===== src/rtl/regwr_pkg.sv =====
// rtl/regwr_pkg.sv - shared types for the register file write arbiter
package regwr_pkg;

  localparam int REGWR_DATA_W = 16;
  localparam int REGWR_ADDR_W = 4;

  // A dead entry still holds its slot until it reaches the head and is popped.
  typedef struct packed {
    logic                    valid;
    logic                    live;
    logic [REGWR_ADDR_W-1:0] reg_idx;
    logic [REGWR_DATA_W-1:0] data;
  } regwr_entry_t;

  typedef enum logic {
    NORMAL,
    FORCE_MEM
  } regwr_state_e;

endpackage


===== src/rtl/regwr_fifo.sv =====
// rtl/regwr_fifo.sv - circular memory-return queue with per-entry squash against a writeback destination
module regwr_fifo
  import regwr_pkg::*;
#(
  parameter int DEPTH = 2
) (
  input  logic                    clk,
  input  logic                    rst_n,
  input  logic                    push_i,
  input  logic [REGWR_ADDR_W-1:0] push_reg_i,
  input  logic [REGWR_DATA_W-1:0] push_data_i,
  input  logic                    pop_i,
  input  logic                    squash_en_i,
  input  logic [REGWR_ADDR_W-1:0] squash_reg_i,
  output regwr_entry_t            head_o,
  output logic                    full_o,
  output logic [$clog2(DEPTH):0]  count_o
);

  localparam int PW = $clog2(DEPTH);
  localparam int CW = PW + 1;

  regwr_entry_t   slot_q [DEPTH];
  logic [PW-1:0]  rd_q, wr_q;
  logic [CW-1:0]  cnt_q;

  assign head_o  = slot_q[rd_q];
  assign full_o  = (cnt_q == CW'(DEPTH));
  assign count_o = cnt_q;

  always_ff @(posedge clk) begin
    if (!rst_n) begin
      rd_q  <= '0;
      wr_q  <= '0;
      cnt_q <= '0;
      for (int i = 0; i < DEPTH; i++) slot_q[i] <= '0;
    end else begin
      for (int i = 0; i < DEPTH; i++) begin
        if (squash_en_i && slot_q[i].valid && (slot_q[i].reg_idx == squash_reg_i))
          slot_q[i].live <= 1'b0;
      end
      if (pop_i) begin
        slot_q[rd_q].valid <= 1'b0;
        rd_q               <= rd_q + 1'b1;
      end
      // A same-cycle writeback to this register makes the incoming entry stale on arrival.
      if (push_i) begin
        slot_q[wr_q] <= '{valid:   1'b1,
                          live:    !(squash_en_i && (squash_reg_i == push_reg_i)),
                          reg_idx: push_reg_i,
                          data:    push_data_i};
        wr_q         <= wr_q + 1'b1;
      end
      cnt_q <= cnt_q + CW'(push_i) - CW'(pop_i);
    end
  end

endmodule


===== src/rtl/regfile_write_arbiter.sv =====
// rtl/regfile_write_arbiter.sv - single write port shared by writeback and memory returns; starve guard under REGWR_STARVE_GUARD_EN
module regfile_write_arbiter
  import regwr_pkg::*;
#(
  parameter int DATA_W       = REGWR_DATA_W,
  parameter int ADDR_W       = REGWR_ADDR_W,
  parameter int DEPTH        = 2,
  parameter int STARVE_LIMIT = 4
) (
  input  logic                   clk,
  input  logic                   rst_n,
  input  logic                   wb_valid,
  input  logic [ADDR_W-1:0]      wb_reg,
  input  logic [DATA_W-1:0]      wb_data,
  output logic                   wb_ready,
  input  logic                   mem_valid,
  input  logic [ADDR_W-1:0]      mem_reg,
  input  logic [DATA_W-1:0]      mem_data,
  output logic                   mem_ready,
  output logic                   wr_en,
  output logic [ADDR_W-1:0]      wr_reg,
  output logic [DATA_W-1:0]      wr_data,
  output logic [$clog2(DEPTH):0] q_count
);

  regwr_entry_t      head;
  logic              full, push, pop, wb_grant, mem_grant;
  logic              wr_en_q;
  logic [ADDR_W-1:0] wr_reg_q;
  logic [DATA_W-1:0] wr_data_q;

  assign mem_ready = rst_n && !full;
  assign wb_grant  = wb_valid && wb_ready && (wb_reg != '0);
  assign mem_grant = head.valid && head.live && !wb_grant;
  // Dead heads drain unconditionally; a live head leaves only when it wins the port.
  assign pop       = head.valid && !(head.live && wb_grant);
  assign push      = mem_valid && mem_ready && (mem_reg != '0);

  regwr_fifo #(.DEPTH(DEPTH)) u_fifo (
    .clk          (clk),
    .rst_n        (rst_n),
    .push_i       (push),
    .push_reg_i   (mem_reg),
    .push_data_i  (mem_data),
    .pop_i        (pop),
    .squash_en_i  (wb_grant),
    .squash_reg_i (wb_reg),
    .head_o       (head),
    .full_o       (full),
    .count_o      (q_count)
  );

`ifdef REGWR_STARVE_GUARD_EN
  localparam int SW = $clog2(STARVE_LIMIT + 1);

  regwr_state_e  state_q, state_d;
  logic [SW-1:0] starve_q, starve_d;

  assign wb_ready = rst_n && (state_q == NORMAL);

  // In NORMAL a valid head that is not popped is necessarily live and lost to a wb.
  always_comb begin
    state_d  = NORMAL;
    starve_d = '0;
    if ((state_q == NORMAL) && head.valid && !pop) begin
      if (starve_q == SW'(STARVE_LIMIT - 1)) state_d  = FORCE_MEM;
      else                                   starve_d = starve_q + 1'b1;
    end
  end

  always_ff @(posedge clk) begin
    if (!rst_n) begin
      state_q  <= NORMAL;
      starve_q <= '0;
    end else begin
      state_q  <= state_d;
      starve_q <= starve_d;
    end
  end
`else
  logic unused_starve_limit;
  assign unused_starve_limit = ^STARVE_LIMIT;
  assign wb_ready = rst_n;
`endif

  always_ff @(posedge clk) begin
    if (!rst_n) begin
      wr_en_q   <= 1'b0;
      wr_reg_q  <= '0;
      wr_data_q <= '0;
    end else begin
      wr_en_q <= wb_grant || mem_grant;
      if (wb_grant) begin
        wr_reg_q  <= wb_reg;
        wr_data_q <= wb_data;
      end else if (mem_grant) begin
        wr_reg_q  <= head.reg_idx;
        wr_data_q <= head.data;
      end
    end
  end

  assign wr_en   = wr_en_q;
  assign wr_reg  = wr_reg_q;
  assign wr_data = wr_data_q;

endmodule


===== config.mk =====
export PLATFORM = asap7
export DESIGN_NAME = regfile_write_arbiter
export DESIGN_NICKNAME = d
export VERILOG_FILES = /design/src/rtl/regwr_pkg.sv /design/src/rtl/regwr_fifo.sv /design/src/rtl/regfile_write_arbiter.sv
export SDC_FILE = /design/constraint.sdc
export NUM_CORES = 1
export LEC_CHECK = 0
export BUFFER_PORTS_ARGS = -buffer_cell BUFx2_ASAP7_75t_R
export CORE_MARGIN = 2
export CORE_UTILIZATION = 55
export CORNER = BC
export DETAILED_ROUTE_END_ITERATION = 12
export GPL_TIMING_DRIVEN = 0
export PLACE_DENSITY = 0.8
export RECOVER_POWER = 25
export SLEW_MARGIN = 30
export SYNTH_ARGS = -nofsm -noshare
export SYNTH_HDL_FRONTEND = slang
export SYNTH_HIERARCHICAL = 1
export SYNTH_MINIMUM_KEEP_SIZE = 0
export SYNTH_SLANG_ARGS = --single-unit

===== constraint.sdc =====
# times in ps, capacitances in fF
create_clock -name clk -period 680 [get_ports clk]
set_clock_uncertainty 5 [all_clocks]
set_input_delay 68 -clock clk [delete_from_list [all_inputs] [get_ports clk]]
set_output_delay 68 -clock clk [all_outputs]
set_load 5 [all_outputs]

==> impl_metrics.py, run 1 <==
metrics = {
    "clocking": {
        "cts_resized": 0,
        "insertion_delay_ps": 46,
        "h-tree-depth": 3,
        "post-cts-setup-buffers": 0,
        "cts_buffer_depth": 2,
        "cts_num_sinks": 70,
        "hold_buffers": 0,
        "cts_tree": "built",
        "path_clk_slew_ps": 26,
        "cts_buffers": 9,
        "cts-root-buf": "BUFx2",
    },
    "critical_path": {
        "crit_slowest_cell": "DFFHQNx1",
        "path_cells": "BUFx2, BUFx2, NAND2x1, OA21x2, BUFx6f, BUFx2, INVx1, OA21x2, INVx1, OR3x1, AND3x1, OA21x2",
        "ff2ff_setup_slack_ps": 401,
        "reg2reg_depth": 12,
        "cp-end-kind": "register",
        "crit_required_ps": 715,
        "crit_family": "buffers and inverters",
        "cp.arrival_ps": 314,
        "max_stage_delay_ps": 36,
        "path_buf_inv": 6,
        "reg2reg_to": "u_fifo/count_o[1]",
        "path_class": "register to register",
        "critPathMaxFanout": 10,
        "crit_path_start_kind": "register",
    },
    "flow_run": {
        "maxCapViolCount": 0,
    },
    "grt": {
        "grt_first_pass_wirelength_um": 1660,
        "grt-busiest-layer": "M2",
        "grt_pass1_vias": 3329,
        "gr-total-overflow": 0,
        "grtUsagem2_pct": 16.1,
        "grtUsageTotal_pct": 7.00,
        "grt_start_max_net_pins": 12,
        "grtUsagem3_pct": 13.0,
        "use_m4_pct": 2.34,
    },
    "route": {
        "drt_iter0_drc": 112,
        "dr.pass1.iters": 4,
        "totalWireLength_um": 1030,
        "wl_m2_um": 414,
        "drc": 0,
        "routed-wl-m3_um": 460,
        "antenna_left": 0,
        "num_vias": 3576,
        "wl_per_cell_um": 1.96,
        "vias_per_cell": 6.80,
        "route.m4.wl_um": 101,
    },
    "final_layout": {
        "fill_cells": 487,
        "seq_area_um2": 20.4,
        "multi_input_area_um2": 23.2,
        "final_nets": 497,
        "antenna_cells": 0,
        "final_area_um2": 57.9,
        "area_growth_pct": 17.1,
        "drive_above_1_share_pct": 38.6,
        "stdcell_count": 526,
        "largest_reg_flops": 44,
    },
    "power_and_ir_drop": {
        "ir_drop_mv": 2.08,
        "p_sw_share_pct": 33.7,
        "cellLeakagePower_nw": 32.9,
        "p_int_uw": 310,
        "switchingPower_uw": 158,
        "clockPowerShare_pct": 22.0,
        "cellPowerDensity_nw_per_um2": 8080,
        "seqPwrFrac_pct": 41.4,
        "p_comb_share_pct": 36.6,
        "finalPower_uw": 468,
    },
    "run_status": {
        "status": "completed",
    },
    "logic_synthesis": {
        "yosysUniqueCellTypes": 29,
        "postSynthAreaPerCell_um2": 0.132,
        "synth_warnings": 33,
        "netlist_instances": 375,
        "synth_commonest_cells": "INVx1, DFFHQNx1, AO22x1",
        "syn_nets": 419,
        "ys_seq_area_share_pct": 41.3,
        "async_reset_ff_share_pct": 0,
        "yosys-top-cells-area": "DFFHQNx1, AO22x1, INVx1, OA21x2, NAND2x1",
        "ys_seq_elements": 70,
        "synth_flop_cell": "DFFHQNx1",
        "synth_area_um2": 49.4,
        "synth_top_area_share_pct": 41.3,
        "post-synth-top-area-cell": "DFFHQNx1",
        "yosysMostFrequentCell": "INVx1",
    },
    "place": {
        "dp_hpwl_um": 820,
        "place.gp.congestion": 0.548,
        "post_dp_cell_area_um2": 56.3,
        "post-place-cells": 510,
        "portBuffers": 67,
    },
    "floorplan": {
        "initial_core_util_pct": 57.3,
        "die_area_um2": 182,
        "die_x_um": 13.5,
        "die_h_um": 13.5,
        "pin_count": 69,
        "row_count": 34,
        "core-area_um2": 86.3,
    },
    "hold_path": {
        "hold_path_depth": 2,
        "hold_class": "input port to register",
        "hold_path_end": "u_fifo/slot_q[1][9]",
        "hold_start": "mem_data[9]",
    },
    "timing": {
        "drv_slew": 0,
        "hold-worst-slack_ps": 26.9,
        "timing.setup.tns_ps": 0,
        "period_minus_slack_ps": 279,
        "final-setup-viol-count": 0,
        "hold_viol": 0,
        "post-route-period-util_pct": 41.0,
        "tightest_slew_ps": 52.0,
        "max_freq_ghz": 3.59,
        "maxSlewHeadroom_pct": 83.8,
        "rsz0062_at_grt": "no",
    },
}
-- area by class of cell --
class | instances | share of cell area (%)
repair buffers | 67 | 8.44
flip-flops and latches | 70 | 35.3
clock buffers | 14 | 2.47
well taps | 68 | 3.43
inverters | 80 | 6.05
multi-input cells | 197 | 40.1
plain buffers | 28 | 4.03
clock inverters | 2 | 0.252
-- layer usage --
metal	up-vias	share of wire (%)
M7	-	0
M4	51	9.8
M1	1441	-
M3	231	45
M6	0	0
M5	0	5.3
M2	1853	40
-- worst register-to-register path, delay by kind of cell, from the launching register on --
kind                   cells  stage delay, ps
buffers and inverters      6             128
AOI/OAI and AO/OA          3              56
and+or+nand+nor            3              49
DFF                        1              36
-- cell usage in the layout (no fill, tap or decap), types with 3 or more instances in the layout --
master | synthesis | layout
BUFx2 | 20 | 99
INVx1 | 80 | 80
DFFHQNx1 | 70 | 70
AO22x1 | 41 | 41
OA21x2 | 26 | 26
NAND2x1 | 26 | 26
AOI21x1 | 18 | 18
OA211x2 | 18 | 18
AO221x1 | 15 | 15
AND2x2 | 6 | 6
AO32x1 | 6 | 6
OR3x1 | 6 | 6
BUFx3 | 5 | 5
XNOR2x2 | 5 | 5
NOR2x1 | 4 | 4
AND3x1 | 4 | 4
AOI221x1 | 4 | 4
XOR2x2 | 4 | 4
BUFx6f | 3 | 3
OR4x1 | 3 | 3
-- how the worst max path moves through the flow --
stage / start / end / slack (ps) / cells past startpoint
2_1_floorplan: register / u_fifo/count_o[1] / 415 / 12
3_5_place_dp: wb_reg[2] / u_fifo/count_o[1] / 397 / 9
4_1_cts: register / u_fifo/count_o[1] / 401 / 12
3_3_place_gp: register / u_fifo/count_o[1] / 399 / 12
6_report: register / u_fifo/count_o[1] / 401 / 12
5_1_grt: register / u_fifo/count_o[1] / 393 / 12
-- stage by stage --
| stage | utilization, % | worst slack (ps) |
|---|---|---|
| 5_1_grt | 67.1 | 393 |
| 3_5_place_dp | 65.3 | 397 |
| 3_3_place_gp | 65.3 | 399 |
| 2_1_floorplan | - | 415 |
| 4_1_cts | 67.1 | 401 |
| 6_report | 67.1 | 401 |
-- logic make-up (layout without fill, tap and decap cells) --
logic type | Yosys count | after routing | share of synthesized area [%]
flops | 70 | 70 | 41.3
simple gates | 54 | 54 | 9.94
xor+xnor | 10 | 10 | 3.27
compound gates | 133 | 133 | 33.7
buf+inv | 108 | 191 | 11.8
-- power by group through the flow --
stage | sequential (mW) | clock [mW] | combinational [mW]
6_report | 0.194 | 0.103 | 0.171
5_1_grt | 0.195 | 0.108 | 0.179
4_1_cts | 0.194 | 0.103 | 0.171
3_5_place_dp | 0.200 | 0 | 0.171
3_3_place_gp | 0.200 | 0 | 0.169
2_1_floorplan | 0.199 | 0 | 0.141
Power figures use the tool's default switching activity.
==> inputs of run 2 (changes only) <==
==> constraint.sdc (replaced) <==
# times in ps, capacitances in fF
create_clock -name clk -period 280 [get_ports clk]
set_clock_uncertainty 5 [all_clocks]
set_input_delay 28 -clock clk [delete_from_list [all_inputs] [get_ports clk]]
set_output_delay 28 -clock clk [all_outputs]
set_load 5 [all_outputs]
==> run 2 against run 1 <==
Against the previous run: sequential share of layout area fell by 2.3 points; routed wire length rose by 5.1%; non-clock buffer count rose by 55; final area is 7.0% higher; largest power group unchanged.
==> impl_metrics.py, run 2 (synthesis gave the netlist of run 1 again) <==
metrics = {
    "timing": {
        "hold_viol": 0,
        "max_freq_ghz": 3.78,
        "layout_setup_ws_ps": 15.1,
        "rsz0062_at_grt": "no",
        "post-route-period-util_pct": 94.6,
        "drv_slew": 0,
        "period_minus_slack_ps": 265,
        "timing.setup.tns_ps": 0,
        "tightest_slew_ps": 51.7,
        "final-setup-viol-count": 0,
        "maxSlewHeadroom_pct": 83.8,
    },
    "hold_path": {
        "hold_class": "input port to register",
        "hold_start": "wb_reg[3]",
        "hold_path_depth": 3,
        "hold_path_end": "wr_reg[3]",
    },
    "clocking": {
        "cts_buffer_depth": 2,
        "insertion_delay_ps": 46,
        "h-tree-depth": 3,
        "cts_num_sinks": 70,
        "cts_buffers": 9,
        "path_clk_slew_ps": 25,
        "cts-root-buf": "BUFx2",
        "cts_tree": "built",
    },
    "grt": {
        "grt_first_pass_wirelength_um": 1760,
        "grtUsageTotal_pct": 7.33,
        "gr-total-overflow": 0,
        "grt_start_max_net_pins": 12,
        "grt_pass1_vias": 3603,
    },
    "run_status": {
        "status": "completed",
    },
    "place": {
        "post-place-cells": 510,
        "preCtsSetupSlack_ps": -3.04,
        "place.gp.congestion": 0.548,
        "dp_hpwl_um": 820,
        "portBuffers": 67,
    },
    "route": {
        "num_vias": 3830,
        "vias_per_cell": 6.59,
        "antenna_left": 0,
        "totalWireLength_um": 1080,
        "drt_iter0_drc": 108,
        "drc": 0,
        "wl_per_cell_um": 1.87,
        "dr.pass1.iters": 4,
    },
    "flow_run": {
        "maxCapViolCount": 0,
    },
    "final_layout": {
        "drive_above_1_share_pct": 45.2,
        "final_cell_mix": "BUFx2, INVx1, DFFHQNx1",
        "area_growth_pct": 25.2,
        "fin_util_pct": 71.8,
        "fill_cells": 452,
        "layout_commonest_cell": "BUFx2",
        "antenna_cells": 0,
        "final_nets": 552,
        "multi_input_area_um2": 23.2,
        "largest_reg_flops": 44,
        "seq_area_um2": 20.4,
        "stdcell_count": 581,
    },
    "critical_path": {
        "reg2reg_to": "u_fifo/count_o[1]",
        "critPathMaxFanout": 10,
        "crit_required_ps": 315,
        "cp-end-kind": "register",
        "cp.arrival_ps": 300,
        "ff2ff_setup_slack_ps": 15,
        "reg2reg_depth": 10,
        "path_class": "register to register",
        "crit_path_start_kind": "register",
    },
    "power_and_ir_drop": {
        "ir_drop_mv": 5.09,
        "cellLeakagePower_nw": 35.4,
        "cellPowerDensity_nw_per_um2": 18600,
    },
    "floorplan": {
        "row_count": 34,
        "pin_count": 69,
        "initial_core_util_pct": 57.3,
        "die_area_um2": 182,
        "die_x_um": 13.5,
        "die_h_um": 13.5,
        "core-area_um2": 86.3,
    },
}
-- run 2: cell count changes in the layout (fill, tap and decap cells not counted) --
cell / before / now
BUFx2: 99 / 153
BUFx3: 5 / 6
-- run 2: area by class of cell --
class | count | share of cell area, %
Multi-Input combinational cell | 197 | 37.5
Sequential cell | 70 | 33.0
Timing Repair Buffer | 123 | 14.5
Inverter | 80 | 5.65
Buffer | 27 | 3.67
Tap cell | 68 | 3.20
Clock buffer | 14 | 2.31
Clock inverter | 2 | 0.236
-- run 2: how the worst max path moves through the flow --
stage / endpoint / slack, ps / depth (start not counted)
finish: u_fifo/count_o[1] / 15 / 10
global route: u_fifo/count_o[1] / 8 / 10
CTS: u_fifo/count_o[1] / 1 / 12
detailed placement: u_fifo/count_o[1] / -3 / 12
global placement: u_fifo/count_o[1] / -1 / 12
floorplan: u_fifo/count_o[1] / 15 / 12
-- run 2: report_power, final --
part           internal (mW)  leakage, nW  switching, mW
sequential             0.441         11.4         0.0289
clock                  0.116         1.16          0.135
combinational          0.208         22.8          0.224
total                  0.765         35.4          0.387
-- run 2: stage by stage --
stage | hold slack (ps) | total power [mW] | instance area (um^2)
CTS | 0.181 | 1.15 | 61.7
floorplan | 25.6 | 0.824 | 49.4
finish | 1.34 | 1.15 | 61.9
global placement | 37.3 | 0.896 | 56.3
global route | 0.294 | 1.19 | 61.9
detailed placement | 37.1 | 0.901 | 56.3
-- run 2: critical path, cell delays in order, from the launching register on --
cell and delay [ps]:
DFFHQNx1 38, BUFx2 24, BUFx3 27, OA21x2 19, BUFx3 20, BUFx2 31
OA21x2 27, INVx1 12, OR3x1 26, AOI21x1 9, OA21x2 16
-- run 2: routing by layer --
metal  vias to the layer above  GRT usage (%)  wire length [um]
M6                           0              0                 0
M7                           -              0                 0
M5                           0           3.22                62
M3                         253           14.0               494
M2                        1974           16.9               439
M1                        1551              -                 -
M4                          52           1.77                87
-- run 2: timing repair --
| item | in CTS | in global routing |
|---|---|---|
| endpoints found under the hold margin | 58 | 3 |
| setup buffers | 0 | 0 |
| gates resized for setup | 0 | 1 |
| endpoints found under the setup margin | 0 | 1 |
| hold buffers | 53 | 3 |
==> inputs of run 3 (changes only) <==
--- a/config.mk
+++ b/config.mk
@@ -6,6 +6,7 @@
 export NUM_CORES = 1
 export LEC_CHECK = 0
 export BUFFER_PORTS_ARGS = -buffer_cell BUFx2_ASAP7_75t_R
+export CORE_ASPECT_RATIO = 0.75
 export CORE_MARGIN = 2
 export CORE_UTILIZATION = 55
 export CORNER = BC
==> constraint.sdc (replaced) <==
# times in ps, capacitances in fF
create_clock -name clk -period 325 [get_ports clk]
set_clock_uncertainty 5 [all_clocks]
set_input_delay 32.5 -clock clk [delete_from_list [all_inputs] [get_ports clk]]
set_output_delay 32.5 -clock clk [all_outputs]
set_load 5 [all_outputs]
==> run 3 against run 2 <==
Against the previous run: core utilization is 0.46 points lower; worst setup slack improved by 27 ps; largest power group unchanged; register-to-register slack better by 27 ps; clock power rose by 3%.
==> impl_metrics.py, run 3 (synthesis gave the netlist of run 1 again) <==
metrics = {
    "route": {
        "routed.top_layer": "M5",
        "antenna_left": 0,
        "wl_per_cell_um": 2.00,
        "drt_iter0_drc": 105,
        "route.m4.wl_um": 125,
        "num_vias": 3872,
        "drc": 0,
        "dr.pass1.iters": 4,
        "totalWireLength_um": 1110,
        "wl_m2_um": 476,
        "vias_per_cell": 7.01,
        "routed-wl-m3_um": 456,
    },
    "final_layout": {
        "final_nets": 533,
        "final_area_um2": 60.6,
        "area_growth_pct": 22.6,
        "antenna_cells": 0,
        "drive_above_1_share_pct": 43.1,
        "largest_reg_flops": 44,
        "final_cell_mix": "BUFx2, INVx1, DFFHQNx1",
        "layout_commonest_cell": "BUFx2",
    },
    "floorplan": {
        "initial_core_util_pct": 58.2,
        "die_x_um": 14.9,
        "die_h_um": 12.2,
        "core-area_um2": 85.0,
        "row_count": 29,
        "die_area_um2": 182,
        "pin_count": 69,
    },
    "power_and_ir_drop": {
        "seqPwrFrac_pct": 39.3,
        "p_comb_share_pct": 35.9,
        "p_int_uw": 692,
        "cellPowerDensity_nw_per_um2": 17100,
        "switchingPower_uw": 343,
        "p_sw_share_pct": 33.1,
        "cellLeakagePower_nw": 34.9,
        "ir_drop_mv": 7.10,
        "clockPowerShare_pct": 24.9,
        "finalPower_mw": 1.04,
    },
    "clocking": {
        "path_clk_slew_ps": 19,
        "h-tree-depth": 3,
        "post-cts-setup-buffers": 0,
        "cts-root-buf": "BUFx4",
        "cts_tree": "built",
        "hold_buffers": 35,
        "cts_buffers": 9,
        "cts_resized": 0,
        "cts_buffer_depth": 2,
        "cts_num_sinks": 70,
        "insertion_delay_ps": 47,
    },
    "timing": {
        "tightest_slew_ps": 44.5,
        "rsz0062_at_grt": "no",
        "post-route-period-util_pct": 87.1,
        "timing.setup.tns_ps": 0,
        "drv_slew": 0,
        "period_minus_slack_ps": 283,
        "max_freq_ghz": 3.53,
        "final-setup-viol-count": 0,
        "maxSlewHeadroom_pct": 86.1,
        "hold_viol": 0,
    },
    "critical_path": {
        "cp-end-kind": "register",
        "crit_required_ps": 360,
        "critPathMaxFanout": 10,
        "max_stage_delay_ps": 36,
        "crit_slowest_cell": "DFFHQNx1",
        "path_class": "register to register",
        "crit_path_start_kind": "register",
        "cp.arrival_ps": 318,
        "path_cells": "BUFx2, BUFx2, NAND2x1, OA21x2, BUFx6f, BUFx2, INVx1, OA21x2, INVx1, OR3x1, AND3x1, OA21x2",
    },
    "hold_path": {
        "hold_class": "input port to register",
    },
    "grt": {
        "gr-total-overflow": 0,
        "grt_pass1_vias": 3427,
        "grt_first_pass_wirelength_um": 1730,
        "grtUsageTotal_pct": 7.24,
        "grt_start_max_net_pins": 13,
    },
    "place": {
        "dp_hpwl_um": 834,
        "post_dp_cell_area_um2": 56.0,
        "place.gp.congestion": 0.554,
        "portBuffers": 67,
    },
    "run_status": {
        "status": "completed",
    },
    "flow_run": {
        "maxCapViolCount": 0,
    },
}
[run 3: cell types whose count changed in the layout (fill, tap and decap cells not counted)]
cell	before	now
BUFx2	153	123
BUFx4	0	9
BUFx3	6	5
INVx6	0	1
BUFx4f	1	3
[run 3: layer usage]
layer	vias up	GRT usage (%)
M3	285	12.1
M1	1513	-
M2	2040	17.8
M5	0	2.42
M6	0	0
M4	34	3.18
M7	-	0
[run 3: worst paths after layout]
path,to,slack [ps],start,depth (start not counted)
hold / removal,wr_reg[0],4,wb_valid,3
hold reg to reg,wr_reg[3],38,wr_reg[3],1
setup / recovery,u_fifo/count_o[1],42,register,12
setup reg to reg,u_fifo/count_o[1],42,register,12
[run 3: critical path: cells and delay by family, from the launching register on]
family	cells	cell delay, ps
AOI/OAI and AO/OA	3	56
and+or+nand+nor	3	49
buffers and inverters	6	123
DFF	1	36
[run 3: layout make-up]
cell class | instances | area, um^2
inverter | 80 | 3.50
clock inverter | 3 | 0.262
timing repair buffer | 103 | 7.51
sequential | 70 | 20.4
clock buffer | 13 | 1.71
buffer | 28 | 2.33
multi-input combinational | 197 | 23.2
fill | 424 | 24.4
tap | 58 | 1.69
[run 3: stage by stage]
step                      cells  setup slack (ps)  utilization [%]  hold slack, ps
after detailed placement    500              42.0             65.9            37.2
final                       552              41.8             71.3            3.78
after floorplan             375              59.7                -            30.1
after CTS                   551              44.8             71.2           0.205
after global placement      500              44.7             65.9            37.5
after global routing        552              33.3             71.3            1.93
[run 3: power by group through the flow]
stage          registers (mW)  clock network, mW  logic (mW)
2_1_floorplan           0.416                  0       0.294
3_3_place_gp            0.418                  0       0.356
3_5_place_dp            0.419                  0       0.359
4_1_cts                 0.407              0.259       0.370
5_1_grt                 0.408              0.270       0.387
6_report                0.407              0.257       0.371
